`src/rtl/instr_fetch_pkg.sv`:
```
// -----------------------------------------------------------------------------
// instr_fetch_pkg
// Shared constants for the front end: instruction width, default address
// width, the fetch FSM state type and the base opcode constants that the
// control decoder matches against the fetched instruction.
// -----------------------------------------------------------------------------
package instr_fetch_pkg;

    localparam int INSTR_LEN    = 32;
    localparam int PC_WIDTH_DEF = 32;

    // S_FETCH: no request outstanding
    // S_WAIT : one request outstanding, its data will be queued
    // S_FLUSH: one request outstanding, its data will be discarded
    typedef enum logic [1:0] {
        S_FETCH = 2'd0,
        S_WAIT  = 2'd1,
        S_FLUSH = 2'd2
    } fetch_state_t;

    // Base opcodes (instr[6:0]) seen by the control decoder.
    localparam logic [6:0] OPC_LOAD   = 7'h03;
    localparam logic [6:0] OPC_OP_IMM = 7'h13;
    localparam logic [6:0] OPC_AUIPC  = 7'h17;
    localparam logic [6:0] OPC_STORE  = 7'h23;
    localparam logic [6:0] OPC_OP     = 7'h33;
    localparam logic [6:0] OPC_LUI    = 7'h37;
    localparam logic [6:0] OPC_BRANCH = 7'h63;
    localparam logic [6:0] OPC_JALR   = 7'h67;
    localparam logic [6:0] OPC_JAL    = 7'h6F;

endpackage

```
`src/rtl/fetch_queue.sv`:
```
// -----------------------------------------------------------------------------
// fetch_queue
// Small FIFO of {pc, instruction} pairs between the fetch FSM and decode.
// The head is presented from storage only, so nothing on the memory read
// data path reaches the outputs combinationally. Empty head reads as zero.
//
// Ports
//   clk, rst_n  : clock, asynchronous active-low reset
//   push        : write {push_pc, push_data} at the tail
//   pop         : remove the head (caller qualifies with head_valid)
//   flush       : empty the queue; wins over push and pop
//   head_valid  : queue is not empty
//   head_pc     : pc of the head entry, zero when empty
//   head_data   : instruction of the head entry, zero when empty
//   count       : number of valid entries
// -----------------------------------------------------------------------------
module fetch_queue
    import instr_fetch_pkg::*;
#(
    parameter int DEPTH  = 2,
    parameter int PC_W   = PC_WIDTH_DEF,
    parameter int DATA_W = INSTR_LEN
) (
    input  logic                       clk,
    input  logic                       rst_n,
    input  logic                       push,
    input  logic [PC_W-1:0]            push_pc,
    input  logic [DATA_W-1:0]          push_data,
    input  logic                       pop,
    input  logic                       flush,
    output logic                       head_valid,
    output logic [PC_W-1:0]            head_pc,
    output logic [DATA_W-1:0]          head_data,
    output logic [$clog2(DEPTH+1)-1:0] count
);

    localparam int PTR_W = $clog2(DEPTH);
    localparam int CNT_W = $clog2(DEPTH+1);

    typedef struct packed {
        logic [PC_W-1:0]   pc;
        logic [DATA_W-1:0] data;
    } entry_t;

    entry_t           mem_q [DEPTH];
    logic [PTR_W-1:0] wr_ptr_q, wr_ptr_d;
    logic [PTR_W-1:0] rd_ptr_q, rd_ptr_d;
    logic [CNT_W-1:0] count_q, count_d;

    // NOTE: every variable gets its hold value before any branch, so no
    // path through the block leaves one unassigned and no latch is inferred.
    always_comb begin
        wr_ptr_d = wr_ptr_q;
        rd_ptr_d = rd_ptr_q;
        count_d  = count_q;
        if (flush) begin
            wr_ptr_d = '0;
            rd_ptr_d = '0;
            count_d  = '0;
        end else begin
            // DEPTH is a power of two, so the pointers wrap by overflow.
            if (push) wr_ptr_d = wr_ptr_q + PTR_W'(1);
            if (pop)  rd_ptr_d = rd_ptr_q + PTR_W'(1);
            count_d = count_q + CNT_W'(push) - CNT_W'(pop);
        end
    end

    // NOTE: state registers use non-blocking assignments so every flop
    // samples values from before the edge, independent of block order.
    always_ff @(posedge clk or negedge rst_n) begin
        if (!rst_n) begin
            wr_ptr_q <= '0;
            rd_ptr_q <= '0;
            count_q  <= '0;
        end else begin
            wr_ptr_q <= wr_ptr_d;
            rd_ptr_q <= rd_ptr_d;
            count_q  <= count_d;
        end
    end

    // NOTE: the storage array has no reset; an entry is only ever read
    // after it has been written, and the head outputs are zeroed when empty.
    always_ff @(posedge clk) begin
        if (push && !flush) begin
            mem_q[wr_ptr_q] <= {push_pc, push_data};
        end
    end

    assign head_valid = (count_q != '0);
    assign head_pc    = head_valid ? mem_q[rd_ptr_q].pc   : '0;
    assign head_data  = head_valid ? mem_q[rd_ptr_q].data : '0;
    assign count      = count_q;

endmodule

```
`src/rtl/instr_fetch.sv`:
```
// -----------------------------------------------------------------------------
// instr_fetch
// Instruction fetch unit: issues word-aligned fetches to instruction memory,
// keeps at most one request in flight, queues returned instructions with
// their pc and hands them to decode through a valid/ready handshake.
// A redirect empties the queue and restarts fetching at the new target;
// data of a request issued before the redirect is discarded.
//
// Ports
//   clk, rst_n      : clock, asynchronous active-low reset
//   imem_req        : one-cycle fetch request at imem_addr
//   imem_addr       : fetch address (current pc)
//   imem_rvalid     : read data valid, one pulse per request
//   imem_rdata      : fetched instruction
//   instr_valid     : queue head valid for decode
//   instr           : queue-head instruction, zero when not valid
//   instr_pc        : address of instr, zero when not valid
//   instr_ready     : decode accepts the head
//   redirect_valid  : taken branch, flush and refetch
//   redirect_pc     : new fetch address (low two bits ignored)
// -----------------------------------------------------------------------------
module instr_fetch
    import instr_fetch_pkg::*;
#(
    parameter int                  PC_WIDTH    = PC_WIDTH_DEF,
    parameter logic [PC_WIDTH-1:0] RESET_PC    = '0,
    parameter int                  QUEUE_DEPTH = 2
) (
    input  logic                 clk,
    input  logic                 rst_n,
    output logic                 imem_req,
    output logic [PC_WIDTH-1:0]  imem_addr,
    input  logic                 imem_rvalid,
    input  logic [INSTR_LEN-1:0] imem_rdata,
    output logic                 instr_valid,
    output logic [INSTR_LEN-1:0] instr,
    output logic [PC_WIDTH-1:0]  instr_pc,
    input  logic                 instr_ready,
    input  logic                 redirect_valid,
    input  logic [PC_WIDTH-1:0]  redirect_pc
);

    localparam int                  CNT_W      = $clog2(QUEUE_DEPTH+1);
    localparam logic [PC_WIDTH-1:0] WORD_MASK  = ~PC_WIDTH'(3);
    localparam logic [PC_WIDTH-1:0] RESET_ADDR = RESET_PC & WORD_MASK;

    fetch_state_t         state_q, state_d;
    logic [PC_WIDTH-1:0]  pc_q, pc_d;
    logic [PC_WIDTH-1:0]  req_pc_q, req_pc_d;   // pc of the request in flight

    logic [CNT_W-1:0]     q_count;
    logic                 q_push, q_pop;
    logic [CNT_W:0]       occupancy;
    logic                 has_room;
    logic                 issue;

    // A slot is reserved when a request issues: occupancy counts what the
    // queue will hold after this edge, so a response can never find it full
    // and a pop this cycle frees room for back-to-back fetches.
    always_comb begin
        q_pop     = instr_valid && instr_ready;
        q_push    = (state_q == S_WAIT) && imem_rvalid && !redirect_valid;
        occupancy = {1'b0, q_count} + (CNT_W+1)'(q_push) - (CNT_W+1)'(q_pop);
        has_room  = occupancy < (CNT_W+1)'(QUEUE_DEPTH);
    end

    always_comb begin
        state_d  = state_q;
        pc_d     = pc_q;
        req_pc_d = req_pc_q;
        issue    = 1'b0;
        case (state_q)
            // A response here has no matching request and is ignored.
            S_FETCH: issue = !redirect_valid && has_room;
            S_WAIT: begin
                if (imem_rvalid) begin
                    state_d = S_FETCH;
                    issue   = !redirect_valid && has_room;
                end else if (redirect_valid) begin
                    state_d = S_FLUSH;
                end
            end
            S_FLUSH: begin
                if (imem_rvalid) state_d = S_FETCH;
            end
            default: state_d = S_FETCH;
        endcase

        if (issue) begin
            state_d  = S_WAIT;
            req_pc_d = pc_q;
            pc_d     = pc_q + PC_WIDTH'(4);
        end
        if (redirect_valid) begin
            pc_d = redirect_pc & WORD_MASK;
        end
    end

    always_ff @(posedge clk or negedge rst_n) begin
        if (!rst_n) begin
            state_q  <= S_FETCH;
            pc_q     <= RESET_ADDR;
            req_pc_q <= '0;
        end else begin
            state_q  <= state_d;
            pc_q     <= pc_d;
            req_pc_q <= req_pc_d;
        end
    end

    // The FSM sits in S_FETCH with room during reset; gating with rst_n keeps
    // the request low while reset is held and lets the first request be
    // taken on the first edge after release.
    assign imem_req  = issue && rst_n;
    assign imem_addr = pc_q;

    fetch_queue #(
        .DEPTH  (QUEUE_DEPTH),
        .PC_W   (PC_WIDTH),
        .DATA_W (INSTR_LEN)
    ) u_queue (
        .clk        (clk),
        .rst_n      (rst_n),
        .push       (q_push),
        .push_pc    (req_pc_q),
        .push_data  (imem_rdata),
        .pop        (q_pop),
        .flush      (redirect_valid),
        .head_valid (instr_valid),
        .head_pc    (instr_pc),
        .head_data  (instr),
        .count      (q_count)
    );

endmodule

```
`config.mk`:
```
export PLATFORM = asap7
export DESIGN_NAME = instr_fetch
export DESIGN_NICKNAME = d
export VERILOG_FILES = /design/src/rtl/instr_fetch_pkg.sv /design/src/rtl/fetch_queue.sv /design/src/rtl/instr_fetch.sv
export SDC_FILE = /design/constraint.sdc
export NUM_CORES = 1
export LEC_CHECK = 0
export BUFFER_PORTS_ARGS = -buffer_cell BUFx4_ASAP7_75t_R
export CORE_MARGIN = 1.5
export CORE_UTILIZATION = 49
export CORNER = TC
export CTS_CLUSTER_SIZE = 8
export DETAILED_ROUTE_END_ITERATION = 8
export GPL_ROUTABILITY_DRIVEN = 0
export PLACE_DENSITY = 0.72
export RECOVER_POWER = 50
export SLEW_MARGIN = 20
export SYNTH_ARGS = -nofsm -noshare
export SYNTH_HDL_FRONTEND = slang
export SYNTH_SLANG_ARGS = --single-unit
```
`constraint.sdc`:
```
# times in ps, capacitances in fF
create_clock -name clk -period 456 [get_ports clk]
set_clock_uncertainty 10 [all_clocks]
set_input_delay 22.8 -clock clk [delete_from_list [all_inputs] [get_ports clk]]
set_output_delay 22.8 -clock clk [all_outputs]
set_load 5 [all_outputs]
```
**Word level (Yosys, flattened, before mapping)**

Memory sizes are Yosys's and may differ from the RTL's.
Cells that the tools add are included.

- $add $sub $neg: 7
- $mul: 0
- Divide/modulo/power cells: 0
- $lt $le $gt $ge: 1
- Equality and inequality tests: 5
- Shift operators: 0
- Multiplexer cells: 18
- Bitwise gates (word level): 0
- Reductions and logical operators: 13

Operators with widths:

| cell | number |
|---|---|
| $mux 32 | 4 |
| $add 32x3->32 const B | 1 |
| $mux 2 | 5 |
| $reduce_bool 2->1 | 4 |
| $mux 1 | 7 |
| $logic_and 1x1->1 | 6 |
| $pmux 2 s3 | 1 |
| $ne 4x4->1 const B | 1 |
| $add 2x1->3 | 1 |
| $lt 3x2->1 const B | 1 |
| $ne 3x3->1 const B | 1 |
| $reduce_and 3->1 | 1 |
| $sub 3x1->3 | 1 |
| $add 1x1->1 const B | 2 |
| $add 2x1->2 | 1 |
| $eq 2x1->1 const B | 1 |
| $eq 2x2->1 const B | 1 |
| $logic_not 2->1 | 1 |
| $ne 2x2->1 const B | 1 |
| $pmux 1 s2 | 1 |
| $sub 2x1->2 | 1 |
| $logic_not 1->1 | 1 |

- Flip-flop bits (word level): 70
- Latch bits: 0
- RAM bits: 128
- Memory bits (read-only): 0
- Word-level logic and storage cells: 51
- Memories kept: 1

Memory list:

| memory | depth | width | rd ports | clocked after Yosys merged registers in | wr ports | RTL line | RTL |
|---|---|---|---|---|---|---|---|
| u_queue.mem_q | 2 | 64 | 1 | 0 | 1 | fetch_queue.sv:45 | `entry_t mem_q [DEPTH];` |

**Logic depth before layout (Yosys ltp)**

Gate-level depths: netlist of the first run.

- Depth after elaboration: 11
- Gate-level depth with buffers: 8
- Gate-level depth less buffers: 5

**Cells and area by module**

Synthesis of the first run repeated with hierarchy kept, for this count alone.

- Cells, all modules: 1056
- Area, all modules: 140.755 um^2

By module, submodules not included:

| module | instances | cells each | area each (um^2) |
|---|---|---|---|
| fetch_queue | 1 | 654 | 84.928 |
| instr_fetch | 1 | 402 | 55.827 |

**Worst setup path before layout of the first run**

Ideal clock, no wire load.

- Path type: reg-to-reg
- Start: register u_queue.count_q[1], in the netlist u_queue.count[1]
- End: register pc_q[29], in the netlist imem_addr[29]
- Arrival time: 278.9 ps
- Slack: 145.5 ps
- Cell stages (with the launch flop): 8
- Buffers on the path: 2
- Clock period less this slack: 310.5 ps
- Path through: DFFASRHQNx1 AO22x1 AO22x1 BUFx2 AOI21x1 BUFx2 AO21x1 AO221x1

- Longest elaborated chain between the ends: 8

RTL lines:

| what | RTL line | RTL |
|---|---|---|
| start, declared | fetch_queue.sv:48 | `logic [CNT_W-1:0] count_q, count_d;` |
| start signal, assigned | fetch_queue.sv:78 | `count_q <= count_d;` |
| branches (longest 2 deep; another with $add 2x1->3) | -- |  |
| $sub 3x1->3 (*) | instr_fetch.sv:63 | `occupancy = {1'b0, q_count} + (CNT_W+1)'(q_push) - (CNT_W+1)'(q_pop);` |
| $lt 3x2->1 (*) | instr_fetch.sv:64 | `has_room = occupancy < (CNT_W+1)'(QUEUE_DEPTH);` |
| $logic_and 1x1->1 (*) | instr_fetch.sv:74, instr_fetch.sv:78 |  |
| $mux 1 | instr_fetch.sv:76 | `if (imem_rvalid) begin` |
| $pmux 1 s2 (*) | instr_fetch.sv:72 | `case (state_q)` |
| $reduce_bool 2->1 (no source line) (*) | -- |  |
| end signal, assigned | instr_fetch.sv:106 | `pc_q <= pc_d;` |
| end, declared | instr_fetch.sv:48 | `logic [PC_WIDTH-1:0] pc_q, pc_d;` |

Every way passes the cells marked *.
A chain may end at the register's enable or synchronous reset.

**Final worst setup path of the first run**

- Start: register u_queue.count_q[0], in the netlist u_queue.count[0]
- End: output port instr[17]

- Longest elaborated chain between the ends: 2

RTL lines:

| what | RTL line | RTL |
|---|---|---|
| $reduce_bool 2->1 | fetch_queue.sv:90 | `assign head_valid = (count_q != '0);` |
| $mux 32 | fetch_queue.sv:92 | `assign head_data = head_valid ? mem_q[rd_ptr_q].data : '0;` |
| end, declared | instr_fetch.sv:36 | `output logic [INSTR_LEN-1:0] instr,` |

Every way passes these cells.

==> summary.txt, run 1 <==
Clocking
  • H-tree Lvls: 4
  • Setup Fix Bufs, Post-CTS: 0
  • Clk sinks: 190
  • Clk pin slew, worst setup/hold paths: 20 ps
  • Hold_buf cts: 194
  • Cts bufs inserted: 17
  • Root buf cell: BUFx4
  • CTS tree: done
  • Worst skew pair latency: 86 ps
  • CTS max path bufs: 2

Die
  • Die area: 371.1 um2
  • Io pins: 167
  • Die span in x: 19.27 um
  • Core footprint: 258.1 um2
  • Initial Utilization: 50.23%
  • Die H: 19.27 um
  • Row cnt: 59

Logic synthesis
  • Cell accounting for the most synthesized area: DFFHQNx1
  • Cells after Synth: 965
  • Area contributors post-synth: DFFHQNx1 28%, DFFASRHQNx1 19%, NAND2x1 8.2%
  • Dominant cell by count in the synthesized netlist: DFFHQNx1
  • Adder-cell share of the synthesized area: 0%
  • Syn Area/Cell: 0.1343 um2
  • Yosys warns: 1
  • Post-synthesis compound-gate area fraction: 23.96%
  • Synth Cell Area: 129.6 um2
  • Cell variety after synth: 30
  • Share of synthesized registers carrying an async set or reset: 34.74%
  • Top FF cell, synth: DFFHQNx1
  • Largest family of logic cells by synthesized area: compound AO/OA/AOI/OAI gates
  • Xor and xnor area share after synthesis: 0.4949%
  • Sequential fraction of the synthesis area: 47.19%
  • Commonest cells post-synth: 124 x DFFHQNx1, 121 x NAND2x1, 105 x AO21x1
  • Post-synthesis simple-gate area fraction: 20.86%
  • Register bit count reported by yosys: 190
  • Share of the synthesized area in the top cell type: 27.89%

STA
  • Endpoints failing hold: 0
  • Final setup violating endpoints: 0
  • Unrepaired setup endpoints after global routing: no
  • Slew headroom: 5.467%
  • Peak Freq: 2308 MHz
  • Hold_ws: 4.169 ps
  • Worst-margin pin slew: 302.5 ps
  • Crit path time final: 433.2 ps
  • Max Slew Vio Count: 0
  • Setup ws final: 22.79 ps
  • Final worst-path cycle share: 95.00%
  • Setup TNS: 0 ps

Route
  • Detailed Routing Iterations Pass 1: 3
  • Drt drc: 0
  • Via count: 9920
  • Vias per inst: 6.685
  • DR WL/cell: 1.899 um
  • Final WL: 2.818 mm
  • Drt initial violations: 260
  • Detail Route Antenna Nets: 0

Setup path
  • CP Data Required Time: 423 ps
  • CP top delay family: buffers and inverters
  • Crit end category: output pin
  • Reg-to-reg critical path startpoint: state_q[1]
  • FF-to-FF setup slack: 28 ps
  • Crit Path Category: reg -> out
  • R2R depth: 7
  • Delay of the slowest critical-path stage: 92 ps
  • Crit path buf inv count: 2
  • CP max stage cell: NAND2x1
  • CP Launch Type: register
  • Crit-path cells: NAND2x1 -> BUFx3 -> OA211x2 -> BUFx4
  • CP Max Fanout: 28
  • Worst Path Arrival: 400 ps
  • R2R Path End: u_queue.mem_q[0][31]

Global routing
  • Largest net degree at the start of global routing: 125
  • Vias in the first global route: 9060
  • GRT Overall Usage: 9.134%
  • Grt total ovfl: 0
  • First-pass GRT wire length: 4.463 mm

Power
  • Sw Ratio: 31.25%
  • Maximum VDD drop: 5.219 mV
  • Seq pwr share: 48.2%
  • Power per Cell Area: 10850 mW/mm2
  • Clock share of power: 21.9%
  • Sw Pwr: 0.5746 mW
  • Combinational Power Share: 29.8%
  • Internal power: 1.264 mW
  • Static Leak: 145.1 nW

Final layout
  • Final design utilization: 65.67%
  • Fillers: 1377
  • Multi-input gate area: 58.74 um2
  • Area delta synth->final: 30.74%
  • Finished Cell Area: 169.5 um2
  • Ant. Diodes: 0
  • Share of cells above drive strength 1: 45.17%
  • Sequential cell area: 61.18 um2
  • Final nets: 1422

Worst hold path
  • Hold depth: 5
  • Hold Path Class: in -> reg
  • Worst hold start: redirect_pc[14]
  • Hold Path End: imem_addr[14]

Job
  • Max Cap Violations: 0

Placement
  • Cell Area, Placed: 148.6 um2
  • PortBufs: 160
  • Detailed placement HPWL: 1.844 mm
  • Pre-CTS setup slack: 94.91 ps

Outcome
  • Status: complete, no violations
worst max path at each step:
stage | startpoint | endpoint | slack, ps | cells after the start
floorplan | u_queue.count[1] | imem_addr[29] | 145 | 7
global placement | u_queue.count[1] | req_pc_q[31] | 98 | 5
detailed placement | u_queue.count[1] | req_pc_q[30] | 95 | 5
CTS | u_queue.count[1] | instr_pc[27] | 20 | 4
global route | u_queue.count[1] | instr[21] | 6 | 4
finish | u_queue.count[0] | instr[17] | 23 | 4
cell usage in the layout, fill, tap and decap left out, types with 5 or more instances in the layout:
cell type      n
AND2x2        74
AND3x1        11
AND4x1         6
AO21x1       105
AO221x1        8
AO222x2        5
AO32x1        13
AOI21x1       36
BUFx10        16
BUFx2        202
BUFx3          7
BUFx4        161
DFFASRHQNx1   66
DFFHQNx1     124
INVx1        102
NAND2x1      121
NOR2x1        50
OA211x2       63
OA21x2        57
OR2x2          9
OR3x1         15
OR4x1         14
TIEHIx1       66
worst min-delay path, delay by kind of cell:
kind,cells,cell delay [ps]
compound gates,1,21
buf+inv,3,56
simple gates,1,17
logic make-up after synthesis:
kind of cell	count (synthesis)
AOI/OAI and AO/OA	293
xor gates and xnor gates	4
buffers and inverters	172
DFF	190
other	2
and+or+nand+nor	304
power groups by stage:
stage | sequential, mW | clock (mW) | combinational, mW
detailed placement | 0.904 | 0 | 0.488
CTS | 0.887 | 0.409 | 0.548
global placement | 0.902 | 0 | 0.484
global route | 0.897 | 0.422 | 0.578
floorplan | 0.889 | 0 | 0.399
finish | 0.887 | 0.403 | 0.548
state kept, by name (all words and copies together) (netlist names):
register	flops
imem_addr	30
req_pc_q	30
state_q	2
u_queue.count	2
u_queue.mem_q	124
u_queue.rd_ptr_q	1
u_queue.wr_ptr_q	1
per-stage QoR:
| stage | instances | power, mW |
|---|---|---|
| global route | 1484 | 1.897 |
| global placement | 1253 | 1.386 |
| finish | 1484 | 1.839 |
| detailed placement | 1253 | 1.392 |
| CTS | 1479 | 1.844 |
| floorplan | 1033 | 1.288 |
area by class of cell:
class | count | area share, %
timing repair buffer | 371 | 18.86
tie | 70 | 1.807
multi-input combinational | 601 | 34.66
clock inverter | 13 | 1.600
inverter | 102 | 2.632
tap | 118 | 2.030
clock buffer | 19 | 2.314
sequential | 190 | 36.10
metal layers:
metal / vias up / GRT usage [%] / wire length, um / share of wire [%]
M4: 99 / 3.033 / 307 / 11
M7: - / 0 / 0 / 0
M3: 599 / 17.28 / 1300 / 46
M6: 0 / 0 / 0 / 0
M1: 3932 / - / - / -
M5: 0 / 2.132 / 94 / 3.3
M2: 5290 / 22.43 / 1116 / 40
No activity file was read; power rests on OpenSTA's default activity.
==> inputs of run 2 (changes only) <==
--- a/config.mk
+++ b/config.mk
@@ -9,6 +9,7 @@
 export CORE_MARGIN = 1.5
 export CORE_UTILIZATION = 49
 export CORNER = TC
+export CTS_BUF_LIST = BUFx4_ASAP7_75t_R BUFx8_ASAP7_75t_R BUFx16f_ASAP7_75t_R
 export CTS_CLUSTER_SIZE = 8
 export DETAILED_ROUTE_END_ITERATION = 8
 export GPL_ROUTABILITY_DRIVEN = 0
@@ -17,4 +18,6 @@
 export SLEW_MARGIN = 20
 export SYNTH_ARGS = -nofsm -noshare
 export SYNTH_HDL_FRONTEND = slang
+export SYNTH_HIERARCHICAL = 1
+export SYNTH_MINIMUM_KEEP_SIZE = 0
 export SYNTH_SLANG_ARGS = --single-unit
==> run 2 against run 1 <==
Against the previous run: synthesized cell count rose by 9.4%; sequential share of layout area fell by 2.4 points; utilization fell by 0.22 points; the run now ends with max-slew violations unresolved; register-to-register slack improved by 12 ps; total power rose by 43%; combinational power rose by 110%; wire length rose by 13%; flip-flop and latch count rose by 4; highest routed layer is now M6.
==> summary.txt, run 2 <==
Outcome
  • Status: finished, violations left
  • Failing checks: max-slew violations

Logic synthesis
  • Register bit count reported by yosys: 194 (+2.1%)
  • Syn Area/Cell: 0.1333 um2 (-0.78%)
  • Area contributors post-synth: DFFHQNx1 27%, DFFASRHQNx1 18%, OA211x2 5.7%
  • Share of synthesized registers carrying an async set or reset: 34.02% (-0.72 points)
  • Cell accounting for the most synthesized area: DFFHQNx1
  • Share of the synthesized area in the top cell type: 26.52% (-1.4 points)
  • Dominant cell by count in the synthesized netlist: INVx1
  • Cell variety after synth: 37 (+23%)
  • Top FF cell, synth: DFFHQNx1
  • Sequential fraction of the synthesis area: 44.29% (-2.9 points)
  • Synth Cell Area: 140.8 um2 (+8.6%)
  • Yosys warns: 33 (+32)
  • Commonest cells post-synth: 144 x INVx1, 128 x DFFHQNx1, 85 x AO21x1
  • Cells after Synth: 1056 (+9.4%)

Final layout
  • Final nets: 1580 (+11%)
  • Commonest non-fill, non-tap cell in the layout: BUFx2
  • Area delta synth->final: 31.56%
  • Commonest non-fill, non-tap cells in the layout: 276 x BUFx2, 165 x BUFx4, 146 x INVx1
  • Ant. Diodes: 0 (unchanged)
  • Share of cells above drive strength 1: 48.69% (+3.5 points)
  • Final design utilization: 65.45% (-0.22 points)
  • Biggest register: u_queue/mem_q
  • Largest register FFs: 128 (+3.2%)

Route
  • DR WL/cell: 1.931 um (+1.7%)
  • Vias per inst: 6.723 (+0.57%)
  • Via count: 11080 (+12%)
  • Detailed Routing Iterations Pass 1: 4 (+1)
  • Detail Route Antenna Nets: 0 (unchanged)
  • M4 routed WL: 348 um (+13%)
  • M2 Wirelength: 1.254 mm (+12%)
  • Final WL: 3.183 mm (+13%)
  • Drt drc: 0 (unchanged)
  • Drt initial violations: 315 (+21%)
  • M3 routed WL: 1.513 mm (+16%)

Clocking
  • Clk sinks: 194 (+2.1%)
  • H-tree Lvls: 4 (unchanged)
  • CTS tree: done
  • Clk pin slew, worst setup/hold paths: 16 ps (-4 ps)
  • Root buf cell: BUFx4
  • CTS max path bufs: 2 (unchanged)
  • Cts bufs inserted: 17 (unchanged)
  • Worst skew pair latency: 109 ps (+23 ps)

Global routing
  • Vias in the first global route: 10320 (+14%)
  • Largest net degree at the start of global routing: 109 (-13%)
  • Grt total ovfl: 0 (unchanged)
  • GRT Overall Usage: 9.744% (+0.61 points)
  • First-pass GRT wire length: 5.057 mm (+13%)

STA
  • Setup TNS: 0 ps (unchanged)
  • Slew headroom: -0.8872% (-6.4 points)
  • Peak Freq: 2276 MHz (-1.4%)
  • Worst-margin pin slew: 322.8 ps (+20.33 ps)
  • Unrepaired setup endpoints after global routing: no
  • Final setup violating endpoints: 0 (unchanged)
  • Endpoints failing hold: 0 (unchanged)
  • Crit path time final: 439.3 ps (+6.109 ps)
  • Setup ws final: 16.68 ps (-6.109 ps)
  • Final worst-path cycle share: 96.34% (+1.3 points)
  • Max Slew Vio Count: 14 (+14)
  • Hold_ws: 3.484 ps (-0.6854 ps)

Setup path
  • CP Data Required Time: 423 ps (about the same)
  • Crit-path cells: NAND2x1 -> AND2x4 -> OA211x2 -> AO221x2 -> BUFx6f -> AND3x1 -> BUFx4
  • CP max stage cell: DFFASRHQNx1
  • Crit end category: output pin
  • CP Launch Type: register
  • Worst Path Arrival: 407 ps (+6 ps)
  • CP Max Fanout: 20 (-29%)
  • Delay of the slowest critical-path stage: 68 ps (-24 ps)
  • Crit Path Category: reg -> out

Placement
  • Detailed placement HPWL: 1.960 mm (+6.3%)
  • Pre-CTS setup slack: 81.67 ps (-13.24 ps)
  • PortBufs: 162 (+1.3%)

Die
  • Die H: 19.95 um (+3.5%)
  • Row cnt: 62 (+5.1%)
  • Core footprint: 282.9 um2 (+9.6%)
  • Io pins: 167 (unchanged)
  • Initial Utilization: 49.75% (-0.48 points)
  • Die area: 397.9 um2 (+7.2%)
  • Die span in x: 19.95 um (+3.5%)

Job
  • Max Cap Violations: 0 (unchanged)

Power
  • Power per Cell Area: 14220 mW/mm2 (+31%)
  • Overall Power: 2.634 mW (+43%)
  • Static Leak: 162.2 nW (+12%)
  • Maximum VDD drop: 5.547 mV (+6.3%)

Worst hold path
  • Hold Path Class: in -> reg
## run 2: cell types whose count changed in the layout (fill, tap and decap cells not counted), moves of 32 or more
cell / delta
BUFx2: +74
OR3x1: +34
NAND2x1: -48
AOI21x1: -32
INVx1: +44
AO21x2: +44
## run 2: per-stage QoR
stage | instance area (um2) | instances
6_report | 185.2 | 1648
5_1_grt | 185.2 | 1648
4_1_cts | 185.3 | 1647
3_5_place_dp | 158.1 | 1345
3_3_place_gp | 158.1 | 1345
2_1_floorplan | 143.8 | 1125
## run 2: timing repair
item                                   in CTS  in global routing
hold buffers                              270                  1
setup buffers                               0                  0
endpoints found under the hold margin     165                  1
setup endpoints to repair                   1                  1
## run 2: worst paths after layout
| path | end | slack (ps) | from | depth (start not counted) |
|---|---|---|---|---|
| min | u_queue/mem_q[0][5] | 3 | imem_rdata[5] | 6 |
| min in group asynchronous | imem_addr[21] | 42 | rst_n | 7 |
| max in group asynchronous | imem_addr[22] | 280 | rst_n | 8 |
| max reg2reg | imem_addr[23] | 40 | u_queue/count[0] | 8 |
| min reg2reg | req_pc_q[6] | 49 | req_pc_q[6] | 1 |
| max | imem_req | 17 | u_queue/count[1] | 7 |
## run 2: layout make-up
type,count,area (um2)
clock inverter,7,0.4957
clock buffer,25,6.926
timing repair buffer,447,37.67
multi-input combinational,634,64.60
inverter,145,6.371
tap,124,3.616
sequential,194,62.34
tie,72,3.149
fill,1420,97.76
## run 2: cells by family after synthesis
kind of cell	synth area share (%)
AOI/OAI and AO/OA	22.89
DFF	44.29
other	0.09323
buffers and inverters	9.727
and+or+nand+nor	22.42
xor gates and xnor gates	0.5801
## run 2: critical path, delay by kind of cell (launching register included)
family          cells  cell delay, ps
buf+inv             2              63
simple gates        3              82
compound gates      2              79
flops               1              68
## run 2: report_power, final
| part | leakage (nW) | switching, mW | internal (mW) | total, mW |
|---|---|---|---|---|
| sequential | 40.6 | 0.116 | 0.818 | 0.935 |
| clock | 11.3 | 0.203 | 0.328 | 0.531 |
| combinational | 110 | 0.590 | 0.578 | 1.17 |
## run 2: layer usage
metal / part of all wire [%] / track usage, %
M4: 11 / 3.075
M2: 39 / 23.24
M7: 0 / 0
M6: 0.094 / 0
M5: 2.0 / 1.647
M3: 48 / 19.58
==> inputs of run 3 (changes only) <==
==> constraint.sdc (replaced) <==
# times in ps, capacitances in fF
create_clock -name clk -period 456 [get_ports clk]
set_clock_uncertainty 10 [all_clocks]
set_input_delay 91.2 -clock clk [delete_from_list [all_inputs] [get_ports clk]]
set_output_delay 91.2 -clock clk [all_outputs]
set_load 5 [all_outputs]
==> run 3 against run 2 <==
Against the previous run: the flow still finishes with violations (max-slew violations); register-to-register slack improved by 13 ps; flip-flop and latch count did not move; critical path depth fell by 1; sequential power barely moved; worst hold slack improved by 1.7 ps; clock-buffer cell count fell by 6; sequential share of layout area rose by 3.5 points; clock power fell by 8.1%; cell area fell by 9.4%; non-clock buffer count fell by 244; die area did not move; largest cell class unchanged; utilization fell by 6.2 points.
==> summary.txt, run 3 (synthesis gave the netlist of run 2 again) <==
Route
  • Final WL: 2.925 mm (-8.1%)
  • M3 routed WL: 1.314 mm (-13%)
  • M4 routed WL: 325 um (-6.6%)
  • Vias per inst: 6.980 (+3.8%)
  • Detailed Routing Iterations Pass 1: 4 (unchanged)
  • Drt initial violations: 386 (+23%)
  • M2 Wirelength: 1.216 mm (-3.0%)
  • Drt drc: 0 (unchanged)
  • Via count: 9800 (-12%)
  • Detail Route Antenna Nets: 0 (unchanged)
  • DR WL/cell: 2.083 um (+7.9%)

Clocking
  • Root buf cell: BUFx4
  • Clk pin slew, worst setup/hold paths: 16 ps (about the same)
  • CTS tree: done
  • Worst skew pair latency: 108 ps (about the same)
  • Cts bufs inserted: 17 (unchanged)
  • H-tree Lvls: 4 (unchanged)
  • CTS max path bufs: 2 (unchanged)
  • Clk sinks: 194 (unchanged)

Setup path
  • CP Max Fanout: 7 (-65%)
  • CP Launch Type: register
  • Reg-to-reg critical path startpoint: u_queue/count[0]
  • Crit Path Category: reg -> out
  • CP Data Required Time: 355 ps (-68 ps)
  • R2R Path End: imem_addr[22]
  • Crit end category: output pin
  • FF-to-FF setup slack: 53 ps (+13 ps)
  • Worst Path Arrival: 351 ps (-56 ps)
  • R2R depth: 8 (unchanged)

Die
  • Row cnt: 62 (unchanged)
  • Io pins: 167 (unchanged)
  • Die span in x: 19.95 um (unchanged)
  • Die area: 397.9 um2 (unchanged)
  • Die H: 19.95 um (unchanged)
  • Initial Utilization: 49.75% (unchanged)
  • Core footprint: 282.9 um2 (unchanged)

Placement
  • Cell Area, Placed: 158.7 um2 (+0.37%)
  • Detailed placement HPWL: 1.991 mm (+1.6%)
  • PortBufs: 162 (unchanged)

Power
  • Power per Cell Area: 15040 mW/mm2 (+5.7%)
  • Maximum VDD drop: 5.143 mV (-7.3%)
  • Overall Power: 2.522 mW (-4.2%)
  • Static Leak: 146.0 nW (-10%)

STA
  • Max Slew Vio Count: 18 (+4)
  • Crit path time final: 452.1 ps (+12.79 ps)
  • Final worst-path cycle share: 99.15% (+2.8 points)
  • Slew headroom: -0.6491% (+0.24 points)
  • Worst-margin pin slew: 322.1 ps (-0.7620 ps)
  • Endpoints failing hold: 0 (unchanged)
  • Peak Freq: 2212 MHz (-2.8%)
  • Final setup violating endpoints: 0 (unchanged)
  • Setup TNS: 0 ps (unchanged)
  • Unrepaired setup endpoints after global routing: yes

Final layout
  • Finished Cell Area: 167.7 um2 (-9.4%)
  • Multi-input gate area: 64.72 um2 (+0.18%)
  • Fillers: 1494 (+5.2%)
  • Commonest non-fill, non-tap cells in the layout: 163 x BUFx4, 143 x INVx1, 128 x DFFHQNx1
  • Sequential cell area: 62.34 um2 (unchanged)
  • Final nets: 1336 (-15%)
  • Largest register FFs: 128 (unchanged)
  • Area delta synth->final: 19.14%
  • Commonest non-fill, non-tap cell in the layout: BUFx4
  • Ant. Diodes: 0 (unchanged)
  • Biggest register: u_queue/mem_q
  • Share of cells above drive strength 1: 39.30% (-9.4 points)

Outcome
  • Status: finished, violations left
  • Failing checks: max-slew violations

Global routing
  • GRT Overall Usage: 8.814% (-0.93 points)
  • Vias in the first global route: 8685 (-16%)
  • Grt total ovfl: 0 (unchanged)
  • Largest net degree at the start of global routing: 103 (-5.5%)
  • First-pass GRT wire length: 4.517 mm (-11%)

Worst hold path
  • Hold depth: 2 (-4)
  • Hold Path Class: in -> reg
  • Worst hold start: imem_rdata[1]
  • Hold Path End: u_queue/mem_q[0][1]

Job
  • Max Cap Violations: 0 (unchanged)
run 3: cell types whose count changed in the layout (fill, tap and decap cells not counted), sizes merged:
cell | previous run | this run
INV | 152 | 156
CKINVDC | 0 | 2
BUF | 472 | 222
run 3: report_power, final:
group / leakage (nW) / internal [mW] / total [mW] / switching [mW]
logic: 95.4 / 0.527 / 1.10 / 0.572
clock network: 10.1 / 0.274 / 0.488 / 0.214
registers: 40.6 / 0.818 / 0.935 / 0.117
total: 146 / 1.62 / 2.52 / 0.903
run 3: critical path, stage by stage, from the launching register on:
cell	delay, ps
DFFASRHQNx1	72
NAND2x1	24
AND2x4	28
AND4x1	37
AO221x2	31
AND3x1	30
BUFx6f	21
run 3: metal layers:
metal  part of all wire (%)  vias up  track usage (%)
M7                        0        -                0
M4                       11       79            3.015
M5                      2.4        0            1.770
M3                       45      543            16.25
M6                        0        0                0
M1                        -     3883                -
M2                       42     5295            22.32
run 3: layout make-up:
type | count | area share [%]
tie cells | 72 | 1.878
flip-flops and latches | 194 | 37.18
clock inverters | 13 | 0.9564
inverters | 145 | 3.808
clock buffers | 19 | 3.286
well taps | 124 | 2.156
repair buffers | 203 | 12.15
multi-input cells | 634 | 38.59
run 3: timing repair:
item                                   4_1_cts  5_1_grt
hold buffers                                 1       14
endpoints found under the hold margin        1       14
resized for setup                            4        7
setup buffers                                1        5
gates cloned                                 0        0
setup endpoints to repair                   65       65
pin swaps                                    1        3
run 3: worst max path at each step:
stage	cells past startpoint	startpoint	endpoint
2_1_floorplan	8	u_queue/count[1]	imem_req
3_3_place_gp	7	instr_ready	imem_addr[22]
3_5_place_dp	7	instr_ready	imem_addr[22]
4_1_cts	6	u_queue/count[0]	imem_req
5_1_grt	6	u_queue/count[0]	imem_req
6_report	6	u_queue/count[0]	imem_req
run 3: per-stage QoR:
stage,std cells,setup slack (ps),hold WS [ps],util (%)
after floorplan,1125,35.32,46.22,-
after global placement,1351,53.58,48.63,56.09
after detailed placement,1351,52.26,50.10,56.09
after CTS,1385,-2.926,0.6825,58.69
after global routing,1404,-9.277,0.03575,59.27
final,1404,3.891,5.148,59.27
